[src/rtl/mem_port_arbiter.sv]
// Per-cycle arbiter between instruction fetch and data load/store for one single-ported memory.
// Define ARB_STATS_EN to add saturating conflict/misalign counters (stat_conflicts, stat_misal).
module mem_port_arbiter #(
  parameter int ADDR_W     = 14,
  parameter int DATA_W     = 32,
  parameter int MAX_DBURST = 3
) (
  input  logic              clk,
  input  logic              rst,
  input  logic              if_req,
  input  logic [ADDR_W-1:0] if_addr,
  output logic              if_stall,
  output logic              if_valid,
  output logic [DATA_W-1:0] if_rdata,
  input  logic              ls_rd,
  input  logic              ls_wr,
  input  logic [ADDR_W-1:0] ls_addr,
  input  logic [2:0]        ls_func3,
  input  logic [DATA_W-1:0] ls_wdata,
  output logic              ls_stall,
  output logic              ls_valid,
  output logic [DATA_W-1:0] ls_rdata,
  output logic              ls_misal,
  output logic [ADDR_W-1:0] mem_addr,
  output logic [2:0]        mem_func3,
  output logic              mem_rd,
  output logic              mem_wr,
  output logic [DATA_W-1:0] mem_wdata,
  input  logic [DATA_W-1:0] mem_rdata
`ifdef ARB_STATS_EN
  ,
  output logic [15:0]       stat_conflicts,
  output logic [15:0]       stat_misal
`endif
);

  localparam int CW = $clog2(MAX_DBURST + 1);

  typedef enum logic [1:0] {IDLE = 2'd0, FETCH = 2'd1, DATA = 2'd2} st_t;

  st_t          st, st_nxt;
  logic [CW-1:0] dcnt;
  logic         dreq, data_grant, fetch_grant, misal, misal_grant, ld;

  assign dreq = ls_rd | ls_wr;
  assign ld   = ls_rd & ~ls_wr;

  always_comb begin
    misal = 1'b0;
    case (ls_func3)
      3'b001, 3'b101: misal = ls_addr[0];
      3'b010:         misal = |ls_addr[1:0];
      default:        misal = 1'b0;
    endcase
  end

  // Fetch wins only once data has held the port MAX_DBURST times in a row against it.
  assign data_grant  = ~rst & dreq & ~(if_req & (dcnt == CW'(MAX_DBURST)));
  assign fetch_grant = ~rst & if_req & ~data_grant;
  assign misal_grant = data_grant & misal;
  assign if_stall    = if_req & ~fetch_grant;
  assign ls_stall    = dreq & ~data_grant;

  always_comb begin
    mem_addr  = '0;
    mem_func3 = 3'b000;
    mem_rd    = 1'b0;
    mem_wr    = 1'b0;
    mem_wdata = '0;
    if (data_grant) begin
      mem_addr  = ls_addr;
      mem_func3 = ls_func3;
      mem_rd    = ld & ~misal;
      mem_wr    = ls_wr & ~misal;
      mem_wdata = ls_wdata;
    end else if (fetch_grant) begin
      mem_addr  = if_addr;
      mem_func3 = 3'b010;
    end
  end

  always_comb begin
    st_nxt = IDLE;
    case (st)
      IDLE: begin
        if (fetch_grant)     st_nxt = FETCH;
        else if (data_grant) st_nxt = DATA;
      end
      FETCH, DATA: begin
        if (!if_req && !dreq) st_nxt = IDLE;
        else if (fetch_grant) st_nxt = FETCH;
        else if (data_grant)  st_nxt = DATA;
      end
      default: st_nxt = IDLE;
    endcase
  end

  always_ff @(posedge clk or posedge rst) begin
    if (rst) begin
      st       <= IDLE;
      dcnt     <= '0;
      if_valid <= 1'b0;
      ls_valid <= 1'b0;
      ls_misal <= 1'b0;
      if_rdata <= '0;
      ls_rdata <= '0;
    end else begin
      st       <= st_nxt;
      if_valid <= fetch_grant;
      ls_valid <= data_grant & (ld | misal);
      ls_misal <= misal_grant;
      if (fetch_grant) if_rdata <= mem_rdata;
      if (misal_grant)             ls_rdata <= '0;
      else if (data_grant && ld)   ls_rdata <= mem_rdata;
      if (fetch_grant || !if_req)  dcnt <= '0;
      else if (data_grant && dcnt != CW'(MAX_DBURST)) dcnt <= dcnt + 1'b1;
    end
  end

`ifdef ARB_STATS_EN
  always_ff @(posedge clk or posedge rst) begin
    if (rst) begin
      stat_conflicts <= '0;
      stat_misal     <= '0;
    end else begin
      if (if_req && dreq && stat_conflicts != 16'hFFFF) stat_conflicts <= stat_conflicts + 16'd1;
      if (misal_grant && stat_misal != 16'hFFFF)        stat_misal     <= stat_misal + 16'd1;
    end
  end
`endif

endmodule

[config.mk]
export PLATFORM = asap7
export DESIGN_NAME = mem_port_arbiter
export DESIGN_NICKNAME = d
export VERILOG_FILES = /design/src/rtl/mem_port_arbiter.sv
export SDC_FILE = /design/constraint.sdc
export NUM_CORES = 1
export LEC_CHECK = 0
export BUFFER_PORTS_ARGS = -buffer_cell BUFx2_ASAP7_75t_R
export CORE_MARGIN = 1.2
export CORE_UTILIZATION = 35
export CORNER = BC
export CTS_BUF_LIST = BUFx4_ASAP7_75t_R
export DETAILED_ROUTE_END_ITERATION = 7
export PLACE_DENSITY = 0.65
export SLEW_MARGIN = 20
export SYNTH_ARGS = -nofsm -noshare
export SYNTH_HDL_FRONTEND = slang
export SYNTH_SLANG_ARGS = --single-unit
[constraint.sdc]
# times in ps, capacitances in fF
create_clock -name clk -period 285 [get_ports clk]
set_input_delay 42.75 -clock clk [delete_from_list [all_inputs] [get_ports clk]]
set_output_delay 42.75 -clock clk [all_outputs]
set_load 0.5 [all_outputs]
==> results.md, run 1 <==
- Vias/cell: 6.55
- Diodes inserted: 0
- CTS tree: done
- Worst endpoint required time: 242 ps
- Final slew viol count: 0
- Rows: 44
- Share of post-route cells with drive strength above 1: 48.9%
- Register area share after synthesis: 51.4%
- Primary FF master, synth: DFFASRHQNx1
- Leak: 33.0 nW
- Worst-Skew Late Latency: 46 ps
- First-pass GRT wire length: 2.36 mm
- GRT overflow: 0
- Buf+Inv Stages, Crit Path: 2
- Worst setup SP type: register
- Initial drt markers: 98
- Die Width: 14.5 µm
- Layout Skew: 2.18 ps
- H-tree Lvls: 3
- Via Count: 4795
- Syn-to-layout area delta: 41.7%
- Kind of critical path: register to primary output
- Die H: 14.5 µm
- Critical path's slowest cell: DFFASRHQNx1
- Post-DRT Antenna Nets: 0
- Slew Limit Headroom: 47.1%
- Cells along the critical path: OR2x2 -> OR2x2 -> BUFx4f -> AO32x1 -> BUFx2
- Min-Delay Path Class: input port to register
- Sink Count: 69
- Number of global-route vias before repair: 4746
- Total track usage: 8.78%
- Max Cap Viol: 0
- Reg2reg start: dcnt[0]$_DFFE_PP0P_
- DP Wirelength: 1.15 mm
- Critical Path Start: dcnt[0]$_DFFE_PP0P_
- Total detailed-routing wirelength: 1.53 mm
- Total iterations of the first detailed-routing run: 4
- # IOs: 220
- Outcome: finished clean
- Ys async rst share: 100%
- Unrepaired setup endpoints after global routing: false
- Avg WL per Cell: 2.08 µm
- Port buffer count: 219
- Setup ws final: 9.67 ps
- Starting Density: 35.7%
- Final hold violation count: 0
- Final count of negative-setup-slack endpoints: 0
- Fmax: 3.63 GHz
- Root buf cell: BUFx4
- Die area: 209 µm²
- #FFs+latches synth: 69
- Critical path capture point type: primary output
- Yosys warning count: 1
- Largest net degree at the start of global routing: 70
- Core ar.: 142 µm²
- Post-place setup slack: 59.4 ps
- Mean Syn Cell Area: 0.140 µm²
- Crit path max-delay family: simple AND/OR/NAND/NOR gates
- Mapped Area: 50.9 µm²
- # fillers: 798
- Most used cell, CP: OR2x2
- Synthesized instance count: 364
- Critical path peak fanout: 22
- Clk pin slew, worst setup/hold paths: 17 ps
- Period minus WS final: 275 ps
- Tcrit/Tclk final: 96.6%
- Max Root-Sink Buffers: 2
- DR DRC count: 0
- Register area: 26.2 µm²
- RD Place Congestion: 0.570
- Layout Nets: 740
- Multi-input gate area: 18.8 µm²
- Worst VDD drop: 3.10 mV
- Post-synth cell types: 26
- CP arrival: 233 ps
- CTS buffer count: 9
- Least-Margin Pin Slew: 169 ps
- PD cells: 14400 nW/µm²
- Max incr delay on CP: 51 ps
- Setup TNS Final: 0 ps
- HP Start: mem_rdata[7]
## layer usage
metal | global-route usage (%) | share of wire [%] | vias up | wire (µm)
M1 | - | - | 1721 | -
M2 | 17.3 | 34 | 2546 | 512
M3 | 16.7 | 45 | 420 | 693
M4 | 5.94 | 15 | 108 | 235
M5 | 3.53 | 5.6 | 0 | 85
M6 | 0 | 0 | 0 | 0
M7 | 0 | 0 | - | 0
## power breakdown
group | internal, W | switching [W] | leakage (nW) | total [W]
Combinational | 0.000230 | 0.000161 | 24.0 | 0.000391
Clock | 0.0000830 | 0.000129 | 0.913 | 0.000212
Sequential | 0.000412 | 0.0000221 | 8.08 | 0.000434
Total | 0.000725 | 0.000312 | 33.0 | 0.00104
## cells by family (layout without fill, tap and decap cells)
family	after synthesis	count (layout)	synth area share [%]
other cells	1	69	0.0860
compound gates	130	130	26.4
simple gates	57	57	10.4
flops	69	69	51.4
buf+inv	107	319	11.7
## path summary, 6_finish.rpt
check / endpoint / slack, ps / depth (start not counted)
max: mem_addr[11] / 10 / 5
min: ls_rdata[7]$_DFFE_PP0P_ / 10 / 2
max reg2reg: ls_rdata[24]$_DFFE_PP0P_ / 59 / 5
min reg2reg: dcnt[1]$_DFFE_PP0P_ / 44 / 1
max in group asynchronous: ls_rdata[9]$_DFFE_PP0P_ / 194 / 3
min in group asynchronous: dcnt[0]$_DFFE_PP0P_ / 45 / 3
## placed cells by master (no fill, tap or decap)
cell,netlist,layout
AND2x2,6,5
AND2x4,0,1
AND3x1,37,37
AND4x1,2,2
AO21x1,50,50
AO32x1,22,22
AO32x2,9,9
AOI211x1,1,1
AOI21x1,1,1
BUFx2,24,219
BUFx3,3,6
BUFx4,0,9
BUFx4f,1,2
BUFx6f,3,1
DFFASRHQNx1,69,69
INVx1,73,73
INVx2,1,6
INVx3,1,1
INVx4,1,2
NAND2x1,1,1
NAND2x2,3,3
NOR2x1,2,2
NOR3x1,1,1
OA211x2,15,15
OA21x2,32,32
OR2x2,4,4
OR4x1,1,1
TIEHIx1,1,69
## layout make-up
class / count / area share, %
repair buffers: 228 / 23.4
inverters: 76 / 4.73
clock inverters: 6 / 0.526
multi-input cells: 187 / 26.0
well taps: 88 / 3.56
flip-flops and latches: 69 / 36.3
tie cells: 69 / 4.19
clock buffers: 9 / 1.27
## stage by stage
step / util [%] / area (µm²) / total power, W / cells / hold slack (ps)
floorplan: - / 53.9 / 0.000676 / 432 / 41.3
global placement: 49.6 / 70.7 / 0.000831 / 717 / 43.7
detailed placement: 49.6 / 70.7 / 0.000836 / 717 / 43.6
CTS: 50.5 / 72.0 / 0.00104 / 732 / 9.09
global route: 50.6 / 72.1 / 0.00108 / 732 / 7.47
finish: 50.6 / 72.1 / 0.00104 / 732 / 10.2
## sequential cells by signal (all words and copies together) (netlist names)
register / count
ls_valid: 1
if_rdata: 32
ls_rdata: 32
if_valid: 1
ls_misal: 1
dcnt: 2
## repair_timing
action,4_1_cts,5_1_grt
hold buffers,0,0
resized for setup,0,3
setup buffers,0,0
setup endpoints to repair,0,2
## synth_stat cells (2+ instances only)
| cell | count | area (µm²) |
|---|---|---|
| INVx1 | 73 | 3.19 |
| BUFx2 | 24 | 1.75 |
| AO32x1 | 22 | 2.57 |
| AND3x1 | 37 | 3.24 |
| OA21x2 | 32 | 3.27 |
| NAND2x2 | 3 | 0.437 |
| OA211x2 | 15 | 1.75 |
| AO32x2 | 9 | 1.18 |
| NOR2x1 | 2 | 0.175 |
| BUFx6f | 3 | 0.437 |
| OR2x2 | 4 | 0.350 |
| AND2x2 | 6 | 0.525 |
| AND4x1 | 2 | 0.204 |
| DFFASRHQNx1 | 69 | 26.2 |
| AO21x1 | 50 | 4.37 |
| BUFx3 | 3 | 0.262 |
Power figures use the tool's default switching activity.
==> inputs of run 2 (changes only) <==
--- a/config.mk
+++ b/config.mk
@@ -11,7 +11,7 @@
 export CORNER = BC
 export CTS_BUF_LIST = BUFx4_ASAP7_75t_R
 export DETAILED_ROUTE_END_ITERATION = 7
-export PLACE_DENSITY = 0.65
+export PLACE_DENSITY = 0.68
 export SLEW_MARGIN = 20
 export SYNTH_ARGS = -nofsm -noshare
 export SYNTH_HDL_FRONTEND = slang
==> constraint.sdc (replaced) <==
# times in ps, capacitances in fF
create_clock -name clk -period 225 [get_ports clk]
set_input_delay 33.75 -clock clk [delete_from_list [all_inputs] [get_ports clk]]
set_output_delay 33.75 -clock clk [all_outputs]
set_load 0.5 [all_outputs]
==> run 2 against run 1 <==
The flow now finishes with violations (setup timing). Total power grew 31%. Register-to-register slack got worse by 23 ps. Global-route usage rose by 0.061 points. Critical path depth is the same. Highest routed layer unchanged.
==> results.md, run 2 (synthesis results as in run 1) <==
- Kind of critical path: register to primary output (unchanged)
- Worst setup SP type: register (unchanged)
- CTS tree: done (unchanged)
- Port buffer count: 219 (unchanged)
- Core ar.: 142 µm² (unchanged)
- Rows: 44 (unchanged)
- Max Cap Viol: 0 (unchanged)
- Share of post-route cells with drive strength above 1: 51.5% (was 48.9%)
- Least-Margin Pin Slew: 160 ps (was 169 ps)
- Post-DRT Antenna Nets: 0 (unchanged)
- GR Layer Usage M3: 16.3% (was 16.7%)
- H-tree Lvls: 3 (unchanged)
- Setup ws final: -2.60 ps (was 9.67 ps)
- Outcome: finished, violations left (was finished clean)
- Design area: 76.2 µm² (was 72.1 µm²)
- Top Usage Layer GRT: M2 (unchanged)
- Critical path capture point type: primary output (unchanged)
- Syn-to-layout area delta: 49.8% (was 41.7%)
- Commonest non-fill, non-tap cell in the layout: BUFx2 (unchanged)
- Avg WL per Cell: 2.07 µm (was 2.08 µm)
- Diodes inserted: 0 (unchanged)
- Max Root-Sink Buffers: 2 (unchanged)
- Critical path's slowest cell: DFFASRHQNx1 (unchanged)
- Most frequent cells in the layout: BUFx2, INVx1, DFFASRHQNx1, TIEHIx1, BUFx3 (was BUFx2, INVx1, DFFASRHQNx1, TIEHIx1, AO21x1)
- DP Wirelength: 1.16 mm (was 1.15 mm)
- Post-DP Area: 71.0 µm² (was 70.7 µm²)
- Placed Instances: 719 (was 717)
- Sink Count: 69 (unchanged)
- Max incr delay on CP: 44 ps (was 51 ps)
- Root buf cell: BUFx4 (unchanged)
- Fin Hold WS: 2.45 ps (was 10.2 ps)
- RD Place Congestion: 0.574 (was 0.570)
- GRT overflow: 0 (unchanged)
- Total track usage: 8.84% (was 8.78%)
- # IOs: 220 (unchanged)
- WL M3: 718 µm (was 693 µm)
- WL M4: 240 µm (was 235 µm)
- Fmax: 4.39 GHz
- Slew Limit Headroom: 49.9% (was 47.1%)
- Initial drt markers: 101 (was 98)
- Tcrit/Tclk final: 101%
- M2 WL: 546 µm (was 512 µm)
- Total detailed-routing wirelength: 1.59 mm (was 1.53 mm)
- CP arrival: 194 ps (was 233 ps)
- Grt M4 use: 5.69% (was 5.94%)
- Cells along the critical path: OR2x2 -> OR2x6 -> BUFx12f -> AO32x1 -> BUFx3 (was OR2x2 -> OR2x2 -> BUFx4f -> AO32x1 -> BUFx2)
- M2 usage: 18.4% (was 17.3%)
- Worst-Skew Late Latency: 46 ps (about the same)
- Finished Layout Cells: 767 (was 732)
- Worst VDD drop: 3.92 mV (was 3.10 mV)
- Number of global-route vias before repair: 4610 (was 4746)
- Power, Total: 0.00135 W (was 0.00104 W)
- Vias/cell: 6.40 (was 6.55)
- Leak: 38.2 nW (was 33.0 nW)
- Largest net degree at the start of global routing: 71 (was 70)
- Die H: 14.5 µm (unchanged)
- Failing checks: setup timing
- Die Width: 14.5 µm (unchanged)
- Final slew viol count: 0 (unchanged)
- Total iterations of the first detailed-routing run: 4 (unchanged)
- Period minus WS final: 228 ps
- Critical path peak fanout: 10 (was 22)
- DR DRC count: 0 (unchanged)
- Die area: 209 µm² (unchanged)
- Post-place setup slack: 24.5 ps (was 59.4 ps)
- Via Count: 4911 (was 4795)
- Unrepaired setup endpoints after global routing: true (was false)
- Final count of negative-setup-slack endpoints: 16 (was 0)
- Worst endpoint required time: 191 ps (was 242 ps)
- CTS buffer count: 9 (unchanged)
- Min-Delay Path Class: input port to register (unchanged)
- PD cells: 17800 nW/µm² (was 14400 nW/µm²)
- Clk pin slew, worst setup/hold paths: 16 ps (was 17 ps)
- Layout Nets: 774 (was 740)
- Largest regs: if_rdata (32), ls_rdata (32), dcnt (2) (unchanged)
- Final hold violation count: 0 (unchanged)
- Layout Skew: 2.67 ps (was 2.18 ps)
- First-pass GRT wire length: 2.37 mm (was 2.36 mm)
- Starting Density: 35.7% (unchanged)
- # fillers: 738 (was 798)
## run 2: cell types whose count changed in the layout (fill, tap and decap cells not counted)
cell	previous run	this run
BUFx2	219	202
BUFx12f	0	4
OR2x6	0	1
INVx2	6	3
BUFx4	9	12
INVx3	1	4
AND2x4	1	0
OR2x2	4	3
BUFx4f	2	0
BUFx3	6	52
AND2x2	5	6
BUFx6f	1	2
## run 2: through the flow
step | util (%) | setup TNS, ps
final | 53.5 | -22.3
after CTS | 51.3 | -69.5
after detailed placement | 49.8 | 0
after floorplan | - | 0
after global routing | 53.5 | -200
after global placement | 49.8 | 0
## run 2: cell type report
cell class                      instances  area [µm²]  share of cell area [%]
Inverter                               76        3.44                    4.52
Tap cell                               88        2.57                    3.37
Sequential cell                        69        26.2                    34.3
Timing Repair inverter                  1      0.0729                  0.0957
Timing Repair Buffer                  261        20.7                    27.2
Tie cell                               69        3.02                    3.96
Clock buffer                           11        1.12                    1.47
Multi-Input combinational cell        187        18.8                    24.7
Clock inverter                          5       0.321                   0.421
## run 2: worst paths after layout
kind	start	endpoint	slack [ps]	depth (start not counted)
setup / recovery	dcnt[1]$_DFFE_PP0P_	mem_addr[0]	-3	5
hold / removal	mem_rdata[5]	if_rdata[5]$_DFFE_PP0P_	2	2
setup reg to reg	dcnt[1]$_DFFE_PP0P_	ls_rdata[14]$_DFFE_PP0P_	36	5
hold reg to reg	ls_rdata[11]$_DFFE_PP0P_	ls_rdata[11]$_DFFE_PP0P_	46	2
max in group asynchronous	rst	if_rdata[17]$_DFFE_PP0P_	150	3
min in group asynchronous	rst	if_rdata[4]$_DFFE_PP0P_	37	3
## run 2: routing by layer
layer  part of all wire (%)  up-vias
M7                        0        -
M6                        0        0
M5                      5.0        0
M4                       15      101
M3                       45      426
M2                       34     2594
M1                        -     1790
## run 2: where the power goes
group	internal [W]	switching (W)	leakage, nW
sequential	0.000521	0.0000279	8.08
clock	0.000125	0.000164	1.03
combinational	0.000309	0.000208	29.1
## run 2: critical path, delay by kind of cell (launching register included)
family	cells	cell delay, ps
buf+inv	2	31
compound gates	1	22
flops	1	44
simple gates	2	48
## run 2: repair_timing
action                     4_1_cts  5_1_grt
hold endpoints to repair         2       30
setup endpoints to repair       52       51
setup buffers                    2        1
resized for setup               13       43
cloned                           0        4
pin swaps                        1       38
hold buffers                     2       23
==> inputs of run 3 (changes only) <==
--- a/config.mk
+++ b/config.mk
@@ -12,6 +12,7 @@
 export CTS_BUF_LIST = BUFx4_ASAP7_75t_R
 export DETAILED_ROUTE_END_ITERATION = 7
 export PLACE_DENSITY = 0.68
+export SETUP_SLACK_MARGIN = 50.0
 export SLEW_MARGIN = 20
 export SYNTH_ARGS = -nofsm -noshare
 export SYNTH_HDL_FRONTEND = slang
==> run 3 against run 2 <==
The flow still finishes with violations (setup timing). Via count is 2.8% higher. Core utilization rose by 2.8 points. Register-to-register slack worse by 9.5 ps. Clock power decreased by 6.9%. First-iteration DRC count rose by 3.0%. Critical endpoint is now mem_func3[1].
==> results.md, run 3 (synthesis results as in run 1) <==
- Post-DRT Antenna Nets: 0 (unchanged)
- Root buf cell: BUFx4 (unchanged)
- Number of global-route vias before repair: 4759 (was 4610)
- Largest regs: if_rdata (32), ls_rdata (32), dcnt (2) (unchanged)
- DP Wirelength: 1.15 mm (was 1.16 mm)
- WL M3: 717 µm (was 718 µm)
- M2 WL: 559 µm (was 546 µm)
- First-pass GRT wire length: 2.49 mm (was 2.37 mm)
- Unrepaired setup endpoints after global routing: true (unchanged)
- Largest net degree at the start of global routing: 70 (was 71)
- H-tree Lvls: 3 (unchanged)
- Layout Nets: 800 (was 774)
- Final hold violation count: 0 (unchanged)
- Setup TNS Final: -19.0 ps (was -22.3 ps)
- WL M4: 224 µm (was 240 µm)
- Via Count: 5050 (was 4911)
- HP Start: if_req (was mem_rdata[5])
- Min-Delay Path Class: input port to register (unchanged)
- Final Util: 56.3% (was 53.5%)
- Most frequent cells in the layout: BUFx2, INVx1, DFFASRHQNx1, TIEHIx1, AO21x1 (was BUFx2, INVx1, DFFASRHQNx1, TIEHIx1, BUFx3)
- Least-Margin Pin Slew: 160 ps (about the same)
- Leak: 42.9 nW (was 38.2 nW)
- CP arrival: 194 ps (about the same)
- Tcrit/Tclk final: 101% (about the same)
- Outcome: finished, violations left (unchanged)
- Syn-to-layout area delta: 57.7% (was 49.8%)
- Die Width: 14.5 µm (unchanged)
- Total track usage: 9.43% (was 8.84%)
- Port buffer count: 219 (unchanged)
- Starting Density: 35.7% (unchanged)
- Die H: 14.5 µm (unchanged)
- Finished Layout Cells: 792 (was 767)
- Worst VDD drop: 4.01 mV (was 3.92 mV)
- Max Cap Viol: 0 (unchanged)
- DR DRC count: 0 (unchanged)
- Critical path capture point type: primary output (unchanged)
- Total iterations of the first detailed-routing run: 3 (was 4)
- PD cells: 16900 nW/µm² (was 17800 nW/µm²)
- Vias/cell: 6.38 (was 6.40)
- Fmax: 4.38 GHz (was 4.39 GHz)
- # IOs: 220 (unchanged)
- Reg2reg start: dcnt[1]$_DFFE_PP0P_ (unchanged)
- Share of post-route cells with drive strength above 1: 53.4% (was 51.5%)
- # fillers: 763 (was 738)
- CTS buffer count: 9 (unchanged)
- Layout Skew: 2.07 ps (was 2.67 ps)
- RD Place Congestion: 0.635 (was 0.574)
- Rows: 44 (unchanged)
- Kind of critical path: register to primary output (unchanged)
- Clk pin slew, worst setup/hold paths: 16 ps (about the same)
- Final count of negative-setup-slack endpoints: 16 (unchanged)
- Slew Limit Headroom: 49.9% (about the same)
- Worst-Skew Late Latency: 46 ps (about the same)
- Max Root-Sink Buffers: 2 (unchanged)
- Critical Path Start: dcnt[1]$_DFFE_PP0P_ (unchanged)
- Avg WL per Cell: 2.08 µm (was 2.07 µm)
- Worst setup SP type: register (unchanged)
- Worst endpoint required time: 191 ps (about the same)
- Total detailed-routing wirelength: 1.65 mm (was 1.59 mm)
- GRT overflow: 0 (unchanged)
- Die area: 209 µm² (unchanged)
- Commonest non-fill, non-tap cell in the layout: BUFx2 (unchanged)
- Diodes inserted: 0 (unchanged)
- Period minus WS final: 228 ps (about the same)
- Placed Instances: 719 (unchanged)
- Initial drt markers: 104 (was 101)
- Core ar.: 142 µm² (unchanged)
- Failing checks: setup timing (unchanged)
- Setup ws final: -3.14 ps (was -2.60 ps)
- Sink Count: 69 (unchanged)
- Critical path peak fanout: 6 (was 10)
- Post-place setup slack: 20.4 ps (was 24.5 ps)
- Final slew viol count: 0 (unchanged)
- CTS tree: done (unchanged)
run 3: final timing paths:
check | cells past startpoint | to | slack [ps]
max | 6 | mem_func3[1] | -3
min | 3 | dcnt[1]$_DFFE_PP0P_ | 3
max reg2reg | 8 | ls_rdata[19]$_DFFE_PP0P_ | 26
min reg2reg | 2 | ls_rdata[12]$_DFFE_PP0P_ | 46
max in group asynchronous | 3 | ls_rdata[17]$_DFFE_PP0P_ | 137
min in group asynchronous | 3 | ls_rdata[29]$_DFFE_PP0P_ | 46
run 3: stage by stage:
step / total power, W / cell area, µm² / hold WS [ps]
after floorplan: 0.000858 / 55.1 / 31.2
after global placement: 0.00106 / 71.4 / 43.1
after detailed placement: 0.00106 / 71.4 / 43.4
after CTS: 0.00136 / 78.1 / 0.119
after global routing: 0.00141 / 80.2 / 0.835
final: 0.00136 / 80.2 / 3.41
run 3: area by class of cell:
type	instances	area (µm²)	share of cell area (%)
inverters	76	3.79	4.72
multi-input cells	191	19.6	24.4
flip-flops and latches	69	26.2	32.6
repair inverters	1	0.0729	0.0909
repair buffers	283	23.7	29.5
clock buffers	9	0.919	1.14
well taps	88	2.57	3.20
clock inverters	6	0.394	0.491
tie cells	69	3.02	3.76
run 3: worst max-delay path, stage by stage (launching register included):
cell and delay [ps]:
DFFASRHQNx1 44, OR2x2 22, OR2x6 24, BUFx12f 15, AND2x4 15, AO21x1 15
BUFx3 13
run 3: per-layer routing:
layer  vias up  GRT usage [%]  part of all wire (%)
M7           -              0                     0
M6           0              0                     0
M5           0           5.04                   9.0
M4         154           4.10                    14
M3         438           17.1                    43
M2        2613           20.5                    34
M1        1845              -                     -
run 3: timing repair:
item | in CTS | in global routing
pin swaps | 18 | 22
gates resized for setup | 65 | 13
cloned | 11 | 1
endpoints found under the hold margin | 16 | 19
hold buffers | 15 | 17
setup buffers | 12 | 2
endpoints found under the setup margin | 119 | 118
run 3: report_power, final:
| group | switching (W) | internal [W] |
|---|---|---|
| logic | 0.000219 | 0.000322 |
| registers | 0.0000275 | 0.000521 |
| clock network | 0.000163 | 0.000106 |
| total | 0.000410 | 0.000950 |
